`src/rtl/peak_dpu_pkg.sv`:
```
// Shared load/store definitions: op encodings (also used by the decoder), LSU state encoding
// and small op-decode helpers.
package peak_dpu_pkg;

  localparam logic [2:0] LB  = 3'd0;
  localparam logic [2:0] LH  = 3'd1;
  localparam logic [2:0] LW  = 3'd2;
  localparam logic [2:0] LBU = 3'd3;
  localparam logic [2:0] LHU = 3'd4;
  localparam logic [2:0] SB  = 3'd5;
  localparam logic [2:0] SH  = 3'd6;
  localparam logic [2:0] SW  = 3'd7;

  localparam logic [1:0] SZ_B = 2'd0;
  localparam logic [1:0] SZ_H = 2'd1;
  localparam logic [1:0] SZ_W = 2'd2;

  // MIS is the single cycle that presents a misaligned-access exception.
  typedef enum logic [1:0] {IDLE, REQ, WAIT, MIS} lsu_state_e;

  function automatic logic [1:0] op_size(input logic [2:0] op);
    logic [1:0] sz;
    case (op)
      LB, LBU, SB: sz = SZ_B;
      LH, LHU, SH: sz = SZ_H;
      default:     sz = SZ_W;
    endcase
    return sz;
  endfunction

  function automatic logic op_is_store(input logic [2:0] op);
    return (op == SB) || (op == SH) || (op == SW);
  endfunction

  function automatic logic op_misaligned(input logic [2:0] op, input logic [1:0] ea_lo);
    logic bad;
    case (op_size(op))
      SZ_H:    bad = ea_lo[0];
      SZ_W:    bad = (ea_lo != 2'b00);
      default: bad = 1'b0;
    endcase
    return bad;
  endfunction

endpackage

```
`src/rtl/peak_dpu_lsu_align.sv`:
```
// Byte-lane steering: store byte enables / replicated write data, load lane extraction and extension.
// Purely combinational, no flow control.
module peak_dpu_lsu_align
  import peak_dpu_pkg::*;
(
  input  logic [2:0]  op_i,
  input  logic [1:0]  ea_lo_i,
  input  logic [31:0] sdata_i,
  input  logic [31:0] rdata_i,
  output logic [3:0]  be_o,
  output logic [31:0] wdata_o,
  output logic [31:0] ldata_o
);

  logic [31:0] lane;

  always_comb begin
    be_o    = 4'b0000;
    wdata_o = 32'h0;
    ldata_o = 32'h0;
    lane    = rdata_i >> {ea_lo_i, 3'b000};
    case (op_size(op_i))
      SZ_B: begin
        be_o    = 4'b0001 << ea_lo_i;
        wdata_o = {4{sdata_i[7:0]}};
        ldata_o = (op_i == LB) ? {{24{lane[7]}}, lane[7:0]} : {24'h0, lane[7:0]};
      end
      SZ_H: begin
        be_o    = ea_lo_i[1] ? 4'b1100 : 4'b0011;
        wdata_o = {2{sdata_i[15:0]}};
        ldata_o = (op_i == LH) ? {{16{lane[15]}}, lane[15:0]} : {16'h0, lane[15:0]};
      end
      default: begin
        be_o    = 4'b1111;
        wdata_o = sdata_i;
        ldata_o = rdata_i;
      end
    endcase
  end

endmodule

```
`src/rtl/peak_dpu_lsu.sv`:
```
// Load/store unit: one non-pipelined data-bus access per op; earliest writeback 3 cycles after accept.
// ls_rdy is high only in IDLE; bus request held stable until dbus_gnt.
module peak_dpu_lsu #(
  parameter int unsigned WAIT_MAX = 255
) (
  input  logic        clk,
  input  logic        rst_n,
  input  logic        ls_vld,
  output logic        ls_rdy,
  input  logic [2:0]  ls_op,
  input  logic [31:0] ls_base,
  input  logic [31:0] ls_imm,
  input  logic [31:0] ls_sdata,
  input  logic [4:0]  ls_wr_addr,
  input  logic        flush,
  output logic        dbus_req,
  output logic [31:0] dbus_addr,
  output logic        dbus_we,
  output logic [3:0]  dbus_be,
  output logic [31:0] dbus_wdata,
  input  logic        dbus_gnt,
  input  logic        dbus_rvalid,
  input  logic [31:0] dbus_rdata,
  input  logic        dbus_err,
  output logic        wb_vld,
  output logic [4:0]  wb_addr,
  output logic [31:0] wb_data,
  output logic        st_done,
  output logic        exc_misalign,
  output logic        exc_buserr,
  output logic [31:0] exc_addr
);
  import peak_dpu_pkg::*;

  localparam int CW = (WAIT_MAX > 0) ? $clog2(WAIT_MAX + 1) : 1;

  lsu_state_e  state_q, state_d;
  logic [31:0] ea_q, ea_d;
  logic [2:0]  op_q, op_d;
  logic [4:0]  rd_q, rd_d;
  logic [31:0] sdata_q, sdata_d;
  logic [CW-1:0] cnt_q, cnt_d;
  logic        flushed_q, flushed_d;
  logic        wb_vld_q, wb_vld_d;
  logic [4:0]  wb_addr_q, wb_addr_d;
  logic [31:0] wb_data_q, wb_data_d;
  logic        st_done_q, st_done_d;
  logic        exc_buserr_q, exc_buserr_d;
  logic [31:0] exc_addr_q, exc_addr_d;

  logic        accept, timeout, suppress;
  logic [31:0] ea_in;
  logic [3:0]  be;
  logic [31:0] wdata, ldata;

  assign ea_in   = ls_base + ls_imm;
  assign ls_rdy  = (state_q == IDLE);
  assign accept  = ls_vld && ls_rdy && !flush;
  assign timeout = (WAIT_MAX != 0) && (cnt_q == CW'(WAIT_MAX - 1));
  // A flush seen at any point after the grant kills the architectural result, not the bus beat.
  assign suppress = flushed_q || flush;

  peak_dpu_lsu_align u_align (
    .op_i    (op_q),
    .ea_lo_i (ea_q[1:0]),
    .sdata_i (sdata_q),
    .rdata_i (dbus_rdata),
    .be_o    (be),
    .wdata_o (wdata),
    .ldata_o (ldata)
  );

  assign dbus_req     = (state_q == REQ);
  assign dbus_addr    = {ea_q[31:2], 2'b00};
  assign dbus_we      = dbus_req && op_is_store(op_q);
  assign dbus_be      = dbus_req ? be : 4'b0000;
  assign dbus_wdata   = wdata;
  assign exc_misalign = (state_q == MIS) && !flush;
  assign wb_vld       = wb_vld_q;
  assign wb_addr      = wb_addr_q;
  assign wb_data      = wb_data_q;
  assign st_done      = st_done_q;
  assign exc_buserr   = exc_buserr_q;
  assign exc_addr     = exc_addr_q;

  always_comb begin
    state_d      = state_q;
    ea_d         = ea_q;
    op_d         = op_q;
    rd_d         = rd_q;
    sdata_d      = sdata_q;
    cnt_d        = cnt_q;
    flushed_d    = flushed_q;
    wb_vld_d     = 1'b0;
    wb_addr_d    = wb_addr_q;
    wb_data_d    = wb_data_q;
    st_done_d    = 1'b0;
    exc_buserr_d = 1'b0;
    exc_addr_d   = exc_addr_q;
    case (state_q)
      IDLE: begin
        if (accept) begin
          ea_d      = ea_in;
          op_d      = ls_op;
          rd_d      = ls_wr_addr;
          sdata_d   = ls_sdata;
          cnt_d     = '0;
          flushed_d = 1'b0;
          if (op_misaligned(ls_op, ea_in[1:0])) begin
            exc_addr_d = ea_in;
            state_d    = MIS;
          end else begin
            state_d = REQ;
          end
        end
      end
      MIS: state_d = IDLE;
      REQ: begin
        cnt_d = cnt_q + CW'(1);
        if (flush && !dbus_gnt) begin
          state_d = IDLE;
        end else if (timeout) begin
          state_d      = IDLE;
          exc_buserr_d = !suppress;
          exc_addr_d   = ea_q;
        end else if (dbus_gnt) begin
          state_d   = WAIT;
          flushed_d = flushed_q || flush;
        end
      end
      WAIT: begin
        cnt_d = cnt_q + CW'(1);
        if (dbus_rvalid) begin
          state_d = IDLE;
          if (!suppress) begin
            if (dbus_err) begin
              exc_buserr_d = 1'b1;
              exc_addr_d   = ea_q;
            end else if (op_is_store(op_q)) begin
              st_done_d = 1'b1;
            end else if (rd_q != 5'd0) begin
              wb_vld_d  = 1'b1;
              wb_addr_d = rd_q;
              wb_data_d = ldata;
            end
          end
        end else if (timeout) begin
          state_d      = IDLE;
          exc_buserr_d = !suppress;
          exc_addr_d   = ea_q;
        end else begin
          flushed_d = flushed_q || flush;
        end
      end
      default: state_d = IDLE;
    endcase
  end

  always_ff @(posedge clk or negedge rst_n) begin
    if (!rst_n) begin
      state_q      <= IDLE;
      ea_q         <= 32'h0;
      op_q         <= 3'd0;
      rd_q         <= 5'd0;
      sdata_q      <= 32'h0;
      cnt_q        <= '0;
      flushed_q    <= 1'b0;
      wb_vld_q     <= 1'b0;
      wb_addr_q    <= 5'd0;
      wb_data_q    <= 32'h0;
      st_done_q    <= 1'b0;
      exc_buserr_q <= 1'b0;
      exc_addr_q   <= 32'h0;
    end else begin
      state_q      <= state_d;
      ea_q         <= ea_d;
      op_q         <= op_d;
      rd_q         <= rd_d;
      sdata_q      <= sdata_d;
      cnt_q        <= cnt_d;
      flushed_q    <= flushed_d;
      wb_vld_q     <= wb_vld_d;
      wb_addr_q    <= wb_addr_d;
      wb_data_q    <= wb_data_d;
      st_done_q    <= st_done_d;
      exc_buserr_q <= exc_buserr_d;
      exc_addr_q   <= exc_addr_d;
    end
  end

endmodule

```
`config.mk`:
```
export PLATFORM = asap7
export DESIGN_NAME = peak_dpu_lsu
export DESIGN_NICKNAME = d
export VERILOG_FILES = /design/src/rtl/peak_dpu_pkg.sv /design/src/rtl/peak_dpu_lsu_align.sv /design/src/rtl/peak_dpu_lsu.sv
export SDC_FILE = /design/constraint.sdc
export NUM_CORES = 1
export LEC_CHECK = 0
export BUFFER_PORTS_ARGS = -buffer_cell BUFx2_ASAP7_75t_R
export CAP_MARGIN = 20
export CORE_MARGIN = 1.5
export CORE_UTILIZATION = 50
export CORNER = TC
export CTS_CLUSTER_DIAMETER = 20
export DETAILED_ROUTE_END_ITERATION = 16
export HOLD_SLACK_MARGIN = 15.0
export PLACE_DENSITY = 0.79
export SYNTH_ARGS = -nofsm -noshare
export SYNTH_HDL_FRONTEND = slang
export SYNTH_SLANG_ARGS = --single-unit
```
`constraint.sdc`:
```
# times in ps, capacitances in fF
create_clock -name clk -period 330 [get_ports clk]
set_clock_uncertainty 5 [all_clocks]
set_input_delay 16.5 -clock clk [delete_from_list [all_inputs] [get_ports clk]]
set_output_delay 16.5 -clock clk [all_outputs]
set_load 5 [all_outputs]
```
== Word-level counts from Yosys, hierarchy flattened ==
Cells that the tools add are included.
Operators by class
  $add $sub $neg: 2
  multiply operators: 0
  div/mod/pow operators: 0
  $lt $le $gt $ge: 0
  equal/unequal tests: 29
  shift operators: 2
  muxes and demuxes: 56
  bitwise operators: 3
  reductions and logical operators: 30
Operator list (count)
  2-to-1 mux 32 bit: 9
  case mux 32 bit (2 select lines): 2
  case mux 32 bit (3 select lines): 1
  adder 32 bit: 1
  right shift 32 x 5 -> 16 bit: 1
  2-to-1 mux 1 bit: 24
  equality test 3 bit, second input constant: 7
  2-to-1 mux 2 bit: 9
  case mux 8 bit (2 select lines): 1
  AND reduction 6 bit: 2
  OR reduction 3 bit: 4
  inequality test 3 bit, second input constant: 3
  adder 8 x 1 -> 8 bit, second input constant: 1
  equality test 8 bit, second input constant: 1
  2-to-1 mux 4 bit: 2
  2-to-1 mux 8 bit: 1
  inequality test 2 bit, second input constant: 4
  case mux 2 bit (2 select lines): 2
  case mux 2 bit (4 select lines): 1
  case mux 4 bit (2 select lines): 1
  AND reduction 7 bit: 1
  equality test 2 x 1 -> 1 bit, second input constant: 3
  equality test 2 bit, second input constant: 3
  equality test 3 x 1 -> 1 bit, second input constant: 2
  other kinds (18): 36
Word-level totals
  flip-flop bits (word level): 155
  bits in latches: 0
  RAM bits: 0
  ROM bits: 0
  bits of input ports: 143
  output and inout port bits: 144
  memories: 0

== Logic depth before layout (Yosys ltp) ==
Gate-level depths: netlist of run 1.
  word-level depth: 12
  mapped depth: 11

== Hierarchy ==
From an unflattened synthesis of run 1, not the netlist that was laid out.
Unflattened totals
  cells, all modules: 1320
  area, all modules: 174.902 µm²
Modules (own cells, without submodules)
  peak_dpu_lsu: instances 1, cells each 1040, area an instance 142.155 µm²
  peak_dpu_lsu_align: instances 1, cells each 280, area an instance 32.747 µm²

== Worst setup path before layout of run 1 ==
OpenSTA, ideal clock, no wires.
  kind: reg-to-reg
  start: register op_q[0]
  end: register wb_data_q[24], in the netlist wb_data[24]
  library setup time: 7.9 ps
  arrival: 339.1 ps
  required time: 317.1 ps
  setup slack: -22.0 ps
  stages on the path, launching flop included: 10
  buffers on the path: 2
  period minus slack after synthesis: 352.0 ps
  cell sequence: DFFASRHQNx1 INVx3 OA21x2 OR5x1 OR2x2 BUFx6f AO21x2 AOI21x1 BUFx6f AOI22x1
On the way
  cells in the longest elaborated chain, start to end: 5
  elaborated cells on any way between the ends: 19
  those cells by class: 7 x eq/ne; 4 x mux; 1 x bitwise; 7 x reduce/logical
RTL lines
  start, declared: line peak_dpu_lsu.sv:39  | logic [2:0] op_q, op_d;
  start signal, assigned: line peak_dpu_lsu.sv:177  | op_q <= op_d;
  equality test 3 bit (tied with other cells): line peak_dpu_pkg.sv:23, peak_dpu_pkg.sv:32
  OR reduction 3 bit / logical OR 1 bit (equally long branches): line peak_dpu_pkg.sv:23, peak_dpu_pkg.sv:32
  case mux 2 bit (2 select lines) / logical OR 1 bit (equally long branches): line peak_dpu_pkg.sv:23, peak_dpu_pkg.sv:32
  equality test 2 x 1 -> 1 bit (tied with other cells): line peak_dpu_lsu_align.sv:22  | case (op_size(op_i))
  case mux 32 bit (2 select lines) / AND reduction 6 bit (equally long branches)
  end signal, assigned: line peak_dpu_lsu.sv:184  | wb_data_q <= wb_data_d;
  end, declared: line peak_dpu_lsu.sv:46  | logic [31:0] wb_data_q, wb_data_d;
Parallel ways exist; a longest one is shown, timed or not.
A chain may end at the register's enable or synchronous reset.

== Final worst setup path of run 1 ==
  start: register op_q[2]
  end: output dbus_wdata[28]
On the way
  cells in the longest elaborated chain, start to end: 5
  elaborated cells on any way between the ends: 12
  those cells by class: 6 x eq/ne; 2 x mux; 4 x reduce/logical
RTL lines
  equality test 3 bit (tied with other cells): line peak_dpu_pkg.sv:23  | case (op)
  OR reduction 3 bit: line peak_dpu_pkg.sv:23
  case mux 2 bit (2 select lines) *: line peak_dpu_pkg.sv:23
  equality test 2 x 1 -> 1 bit / zero test 2 bit (equally long branches): line peak_dpu_lsu_align.sv:22
  case mux 32 bit (2 select lines) *: line peak_dpu_lsu_align.sv:22
  end, declared: line peak_dpu_lsu.sv:20  | output logic [31:0] dbus_wdata,
Mark *: on every way between the ends. The rest lies on a longest branch, timed or not.

==> impl_metrics.ini, run 1 <==
[drt]
drcViolationCount = 0
wl_um = 4860
ant_nets = 0
dr.pass1.iters = 4
wl_m3_um = 2440
wl_per_cell_um = 2.27
drt_iter0_markers = 343
vias = 15000
wl_m2_um = 1450
route.m4.wl_um = 722
viasPerCell = 6.99

[synth]
synth_top_cell_by_area = DFFASRHQNx1
syn_inst = 1133
synth-main-ff-cell = DFFASRHQNx1
async_flop_share = 1.00
ys_seq_area_frac = 0.384
netlist_top_cells_area = DFFASRHQNx1, OA21x2, AO21x1, AND2x2, INVx1
ys_types = 45
synthTopCellsByCount = DFFASRHQNx1, INVx1, AO21x1, OA21x2, BUFx2
yosys.cell_count.top_type = DFFASRHQNx1
synth-seq-cells = 155
synth_area_um2 = 153
syn_area_per_cell_um2 = 0.135
yosysTopAreaCellShare = 0.384
ys_warn_count = 1

[sta]
holdWs_ps = 17.9
finalHoldViolations = 0
grt_setup_unrepaired = true
worst_pin_slew_ps = 266
finalSetupViolations = 43
drv_slew = 0
period_share = 1.11
period_needed_ps = 366
maxSlewHeadroom = 0.170
setup_ws_ps = -36.4
max_freq_ghz = 2.73

[critical_path]
max_stage_delay_ps = 62
start_kind = flip-flop
cp-end-kind = output port
crit_path_cell_trace = BUFx3 -> XNOR2x2 -> BUFx3 -> OA211x2 -> AO221x1 -> INVx1 -> BUFx3
crit_type = flip-flop to output port
required_ps = 309
cp_slowest_cell = DFFASRHQNx1
crit_fanout = 4
cpMostUsedCell = BUFx3
critPathArrivalTime_ps = 345

[clocking]
cts_tree = built
cts_sinks = 155
cts_root_buf = BUFx4
clk_latency_ps = 85
cts_htree_levels = 4
clkTransAtPathRegs_ps = 17
clockBufferDepth = 2
numCtsBuffers = 17

[grt]
grt_pass1_wl_um = 6770
grt_pass1_vias = 13200
overflow = 0
grtUsageTotal = 0.126
grt_max_degree = 62

[finish]
area_delta_synth_final_pct = 46.5
nets = 2150
antenna_cells = 0
regArea_um2 = 58.8
fin_cells = 2147
drive_gt1_frac = 0.591
multiInputGateArea_um2 = 81.1
fill_cells = 1324

[placement]
hpwl_um = 3090
numPortBuffers = 284
gp_congestion = 0.594
dp_cells = 1681

[die]
dieArea_um2 = 420
pin_count = 287
die_w_um = 20.5
die_h_um = 20.5
initial_core_util = 0.508
placementRows = 64
core_area_um2 = 301

[outcome]
violations = setup timing
status = complete, but fails checks

[power_and_ir_drop]
leakage_nw = 176
power_density_mw_per_mm2 = 19700
vdd_drop_max_mv = 7.09

[min_path]
hold_path.class = primary input to flip-flop

[flow_run]
maxCapViolCount = 0
## timing repair
action                                  in CTS  in global routing
pin swaps                                    2                 12
hold endpoints to repair                   189                 44
gates resized for setup                     46                 24
endpoints found under the setup margin      34                 58
setup buffers                               14                 18
cloned                                       2                  4
hold buffers                               347                 50
## per-stage QoR
stage / total power, W / utilization / cell area, um2 / setup TNS (ps) / setup WS, ps
after floorplan: 0.00298 / - / 160 / -200 / -16.8
after global placement: 0.00350 / 0.612 / 185 / -440 / -31.3
after detailed placement: 0.00352 / 0.612 / 185 / -575 / -34.3
after CTS: 0.00431 / 0.722 / 218 / -691 / -28.8
after global routing: 0.00454 / 0.744 / 224 / -1177 / -46.3
final: 0.00442 / 0.744 / 224 / -850 / -36.4
## cell usage in the layout (no fill, tap or decap), types with 7 or more instances in the layout
cell,netlist,final
AO22x1,15,15
OAI22x1,24,24
AND3x1,24,24
AND2x2,79,72
OA22x2,13,13
AND2x4,0,7
NOR2x1,36,35
DFFASRHQNx1,155,155
BUFx6f,5,29
AOI22x1,15,15
XNOR2x2,20,20
INVx1,150,149
AOI21x1,8,8
NAND2x1,70,64
BUFx2,81,665
OR3x1,11,11
OA222x2,8,8
XOR2x2,40,40
OAI21x1,11,11
OR2x2,35,34
BUFx3,5,91
BUFx10,0,20
OA21x2,98,98
TIEHIx1,1,155
AO221x1,30,30
MAJx2,40,40
AO21x1,108,106
OA211x2,18,18
## path summary, 6_finish.rpt
kind	slack, ps	from	cells past startpoint	to
min reg2reg	52	wb_data[21]	1	wb_data[21]
min	18	dbus_gnt	7	state_q[0]
max in group asynchronous	209	rst_n	5	ea_q[12]
max	-36	op_q[2]	7	dbus_wdata[28]
min in group asynchronous	28	rst_n	6	wb_data[16]
max reg2reg	-6	state_q[0]	7	sdata_q[1]
## critical path, delay by kind of cell (launching register included)
kind / cells / cell delay, ps
compound gates: 2 / 69
xor+xnor: 1 / 41
buf+inv: 4 / 86
flops: 1 / 62
## state kept, by name, indices dropped and copies added, names as in the netlist, 2 cells and up
signal,flops
ea_q,32
exc_addr,32
sdata_q,32
wb_data,32
cnt_q,8
rd_q,5
wb_addr,5
op_q,3
state_q,2
## cells by family (layout without fill, tap and decap cells)
| logic type | count (synthesis) | in the layout | synth area share |
|---|---|---|---|
| other | 2 | 157 | 0.000572 |
| flip-flops | 155 | 155 | 0.384 |
| AO/OA/AOI/OAI | 358 | 358 | 0.267 |
| adder cells (fa/ha/maj) | 41 | 41 | 0.0356 |
| AND/OR/NAND/NOR | 267 | 267 | 0.155 |
| XOR/XNOR | 63 | 63 | 0.0663 |
| buffers and inverters | 247 | 978 | 0.0915 |
## per-layer routing
layer | share of wire | global-route usage
M2 | 0.30 | 0.273
M3 | 0.50 | 0.267
M4 | 0.15 | 0.0395
M5 | 0.051 | 0.0323
M6 | 0 | 0
M7 | 0 | 0
## layout make-up
type | count | area share
Tap cell | 128 | 0.0166
Clock inverter | 8 | 0.00312
Sequential cell | 155 | 0.262
Clock buffer | 24 | 0.0197
Multi-Input combinational cell | 729 | 0.362
Inverter | 156 | 0.0311
Timing Repair Buffer | 790 | 0.275
Tie cell | 157 | 0.0306
## power by group
| group | internal [W] | switching, W | leakage (nW) | total [W] |
|---|---|---|---|---|
| clock | 0.000282 | 0.000225 | 7.25 | 0.000507 |
| combinational | 0.00127 | 0.00151 | 142 | 0.00278 |
| sequential | 0.000928 | 0.000210 | 27.3 | 0.00114 |
| total | 0.00248 | 0.00194 | 176 | 0.00442 |
Power figures use the tool's default switching activity.
==> inputs of run 2 (changes only) <==
Settings changed: CORE_ASPECT_RATIO set to 1.5.
==> impl_metrics.ini, run 2 (same netlist as run 1, synthesis figures left out) <==
[outcome]
status = complete, but fails checks
violations = setup timing

[drt]
dr.pass1.iters = 5
wl_m3_um = 2670
wl_per_cell_um = 2.29
drt_iter0_markers = 304
wl_m2_um = 1440
vias = 15000
top_layer = M7
route.m4.wl_um = 614
wl_um = 5030
viasPerCell = 6.80
drcViolationCount = 0
ant_nets = 0

[sta]
maxSlewHeadroom = 0.275
worst_pin_slew_ps = 232
drv_slew = 0
grt_setup_unrepaired = true
fin_tns_setup_ps = -1000
period_share = 1.12
max_freq_ghz = 2.71
period_needed_ps = 368
finalSetupViolations = 52
setup_ws_ps = -38.3
finalHoldViolations = 0

[placement]
numPortBuffers = 284
placed_area_um2 = 186
hpwl_um = 3240
gp_congestion = 0.581

[critical_path]
start_kind = flip-flop
crit_type = flip-flop to output port
required_ps = 309
critPathArrivalTime_ps = 347
cp-end-kind = output port
crit_fanout = 7

[grt]
overflow = 0
grt_pass1_wl_um = 6990
grt_pass1_vias = 13700
grtUsageTotal = 0.128
grt_max_degree = 49

[die]
core_area_um2 = 300
pin_count = 287
dieArea_um2 = 422
die_w_um = 17.3
die_h_um = 24.4
placementRows = 78
initial_core_util = 0.510

[finish]
antenna_cells = 0
nets = 2175
area_delta_synth_final_pct = 49.5
drive_gt1_frac = 0.598
fill_cells = 1312
final_cell_mix = BUFx2, DFFASRHQNx1, TIEHIx1
final_common_cell = BUFx2
final_area_um2 = 229

[min_path]
hold_path.class = primary input to flip-flop

[clocking]
numCtsBuffers = 17
cts_tree = built
cts_htree_levels = 4
clk_latency_ps = 87
cts_root_buf = BUFx4
clkTransAtPathRegs_ps = 18
clockBufferDepth = 2
cts_sinks = 155

[power_and_ir_drop]
power_density_mw_per_mm2 = 20000
leakage_nw = 182
vdd_drop_max_mv = 9.42

[flow_run]
maxCapViolCount = 0
## run 2: cell count changes in the layout (fill, tap and decap cells not counted), moves of 2 or more
cell / delta
INVx4: -4
BUFx2: +10
NAND2x2: +5
AND2x4: -6
BUFx3: -6
NAND2x1: -5
BUFx6f: +12
INVx5: +4
OA21x2: +2
BUFx12f: +4
AND2x2: +6
INVx3: -2
## run 2: final timing paths
check	startpoint	end	slack, ps	cells after the start
max	op_q[2]	dbus_wdata[26]	-38	7
max in group asynchronous	rst_n	sdata_q[21]	229	5
min	ls_imm[5]	ea_q[5]	19	6
min reg2reg	exc_addr[6]	exc_addr[6]	52	1
min in group asynchronous	rst_n	wb_data[5]	20	6
max reg2reg	op_q[1]	wb_data[31]	-18	10
## run 2: worst max-delay path, cell delays in order, from the launching register on
cell and delay (ps):
DFFASRHQNx1 63, BUFx3 27, XNOR2x2 42, BUFx6f 22, OA211x2 37, AO221x1 32
INVx1 11, BUFx3 25
## run 2: layer usage
metal / track usage / vias to the layer above
M7: 0 / -
M6: 0 / 4
M4: 0.0400 / 228
M2: 0.244 / 7987
M5: 0.0490 / 6
M3: 0.289 / 1306
M1: - / 5436
## run 2: repair_timing
| item | in CTS | in global routing |
|---|---|---|
| cloned | 1 | 6 |
| gates resized for setup | 51 | 59 |
| setup buffers | 8 | 17 |
| pin swaps | 3 | 13 |
| hold buffers | 353 | 68 |
| setup endpoints to repair | 29 | 72 |
| hold endpoints to repair | 270 | 47 |
## run 2: report_power, final
| group | total, W | switching (W) | internal [W] |
|---|---|---|---|
| clock network | 0.000529 | 0.000236 | 0.000294 |
| logic | 0.00290 | 0.00155 | 0.00135 |
| registers | 0.00114 | 0.000209 | 0.000928 |
## run 2: stage by stage
| step | hold WS, ps | util | power [W] | worst slack (ps) | instances |
|---|---|---|---|---|---|
| 6_report | 18.9 | 0.762 | 0.00457 | -38.3 | 2200 |
| 3_5_place_dp | 36.4 | 0.620 | 0.00352 | -31.9 | 1716 |
| 5_1_grt | 13.5 | 0.762 | 0.00469 | -49.3 | 2200 |
| 2_1_floorplan | -9.66 | - | 0.00298 | -16.8 | 1288 |
| 4_1_cts | -6.04 | 0.731 | 0.00436 | -40.5 | 2110 |
| 3_3_place_gp | 36.1 | 0.620 | 0.00350 | -25.2 | 1716 |
## run 2: cell type report
| cell class | instances | area, um2 | area share |
|---|---|---|---|
| clock buffers | 23 | 4.48 | 0.0196 |
| clock inverters | 9 | 1.12 | 0.00491 |
| inverters | 156 | 6.95 | 0.0304 |
| multi-input cells | 731 | 81.2 | 0.355 |
| flip-flops and latches | 155 | 58.8 | 0.257 |
| well taps | 156 | 4.55 | 0.0199 |
| tie cells | 157 | 6.87 | 0.0300 |
| repair buffers | 813 | 64.9 | 0.284 |
==> inputs of run 3 (changes only) <==
Settings changed: CORE_UTILIZATION 50 to 45, PLACE_DENSITY 0.79 to 0.7.
Clock period 330 ps to 395 ps, I/O delays scaled along.
==> impl_metrics.ini, run 3 (same netlist as run 1, synthesis figures left out) <==
[outcome]
status = completed

[sta]
fin_tns_setup_ps = 0
maxSlewHeadroom = 0.458
period_share = 0.971
max_freq_ghz = 2.61
worst_pin_slew_ps = 173
finalSetupViolations = 0
holdWs_ps = 16.5
period_needed_ps = 384
finalHoldViolations = 0
drv_slew = 0
grt_setup_unrepaired = false

[die]
die_h_um = 25.6
pin_count = 287
core_area_um2 = 336
initial_core_util = 0.455
dieArea_um2 = 462
die_w_um = 18.1
placementRows = 83

[power_and_ir_drop]
leakage_nw = 159
p_sw_w = 0.00157
p_comb_frac = 0.581
power_density_mw_per_mm2 = 17100
power_w = 0.00363
intPower_w = 0.00206
seqPwrFrac = 0.262
switching_share = 0.433
p_clk_frac = 0.157
vdd_drop_max_mv = 9.76

[finish]
final_cell_mix = BUFx2, DFFASRHQNx1, TIEHIx1
final_common_cell = BUFx2
fin_cells = 2037
area_delta_synth_final_pct = 38.9
antenna_cells = 0
fill_cells = 1770
drive_gt1_frac = 0.554
multiInputGateArea_um2 = 80.4
nets = 2002
regArea_um2 = 58.8

[drt]
wl_per_cell_um = 2.17
drcViolationCount = 0
vias = 13500
drt_iter0_markers = 247
ant_nets = 0
wl_um = 4420
dr.pass1.iters = 4
viasPerCell = 6.63

[critical_path]
critPathArrivalTime_ps = 452
cp-end-kind = flip-flop
start_kind = flip-flop
required_ps = 463
crit_type = flip-flop to flip-flop
crit_fanout = 13

[clocking]
cts_root_buf = BUFx8
cts_tree = built
cts_htree_levels = 4
clkTransAtPathRegs_ps = 13
numCtsBuffers = 17
clk_latency_ps = 82
clockBufferDepth = 2
cts_sinks = 155

[placement]
dp_cells = 1676
numPortBuffers = 284
hpwl_um = 3250
gp_congestion = 0.595

[grt]
grtUsageTotal = 0.113
grt_pass1_vias = 12800
grt_pass1_wl_um = 6700
grt_max_degree = 61
overflow = 0

[min_path]
hold_path.class = primary input to flip-flop

[flow_run]
maxCapViolCount = 0
==> run 3: cell types whose count changed in the layout (fill, tap and decap cells not counted), sizes merged <==
cell	before	now
BUF	836	666
OA21	100	99
INV	164	163
CKINVDC	1	0
==> run 3: worst max-delay path: stages, from the launching register on <==
cell and delay, ps:
DFFASRHQNx1 59, BUFx3 23, INVx3 9, OA21x2 28, OR5x1 57, OR2x2 31, AO21x2 39, AOI21x1 31
BUFx3 44, AOI22x1 18, BUFx2 26
==> run 3: area by class of cell <==
type	instances	share of cell area
Multi-Input combinational cell	730	0.378
Inverter	156	0.0326
Clock buffer	25	0.0311
Timing Repair Buffer	641	0.224
Sequential cell	155	0.276
Tie cell	157	0.0323
Clock inverter	7	0.00288
Tap cell	166	0.0228
==> run 3: repair_timing <==
item / in CTS / in global routing
setup buffers: 0 / 3
setup endpoints to repair: 9 / 16
hold endpoints to repair: 173 / 10
cloned: 0 / 1
pin swaps: 0 / 1
hold buffers: 321 / 4
==> run 3: final timing paths <==
kind / depth (start not counted) / endpoint / from / slack, ps
max: 10 / wb_data[17] / op_q[0] / 11
min: 5 / op_q[1] / ls_op[1] / 17
max reg2reg: 10 / wb_data[17] / op_q[0] / 11
min reg2reg: 1 / wb_data[23] / wb_data[23] / 53
max in group asynchronous: 6 / state_q[1] / rst_n / 290
min in group asynchronous: 6 / wb_addr[3] / rst_n / 26
==> run 3: layer usage <==
layer / vias to the layer above / wire length (um) / track usage
M4: 138 / 464 / 0.0326
M6: 0 / 0 / 0
M3: 923 / 2320 / 0.251
M1: 5088 / - / -
M2: 7359 / 1480 / 0.235
M5: 0 / 153 / 0.0276
M7: - / 0 / 0
==> run 3: through the flow <==
| stage | cell area, um2 | utilization | setup WS, ps |
|---|---|---|---|
| 2_1_floorplan | 160 | - | 43.0 |
| 3_3_place_gp | 181 | 0.539 | 11.2 |
| 3_5_place_dp | 181 | 0.539 | 0.522 |
| 4_1_cts | 212 | 0.630 | 1.82 |
| 6_report | 213 | 0.632 | 11.3 |
| 5_1_grt | 213 | 0.632 | 2.72 |
==> run 3: power by group through the flow <==
stage,Clock (W),Sequential (W),Combinational [W]
2_1_floorplan,0,0.000927,0.00156
3_3_place_gp,0,0.000958,0.00194
3_5_place_dp,0,0.000957,0.00195
4_1_cts,0.000573,0.000951,0.00208
5_1_grt,0.000588,0.000966,0.00219
6_report,0.000569,0.000953,0.00211
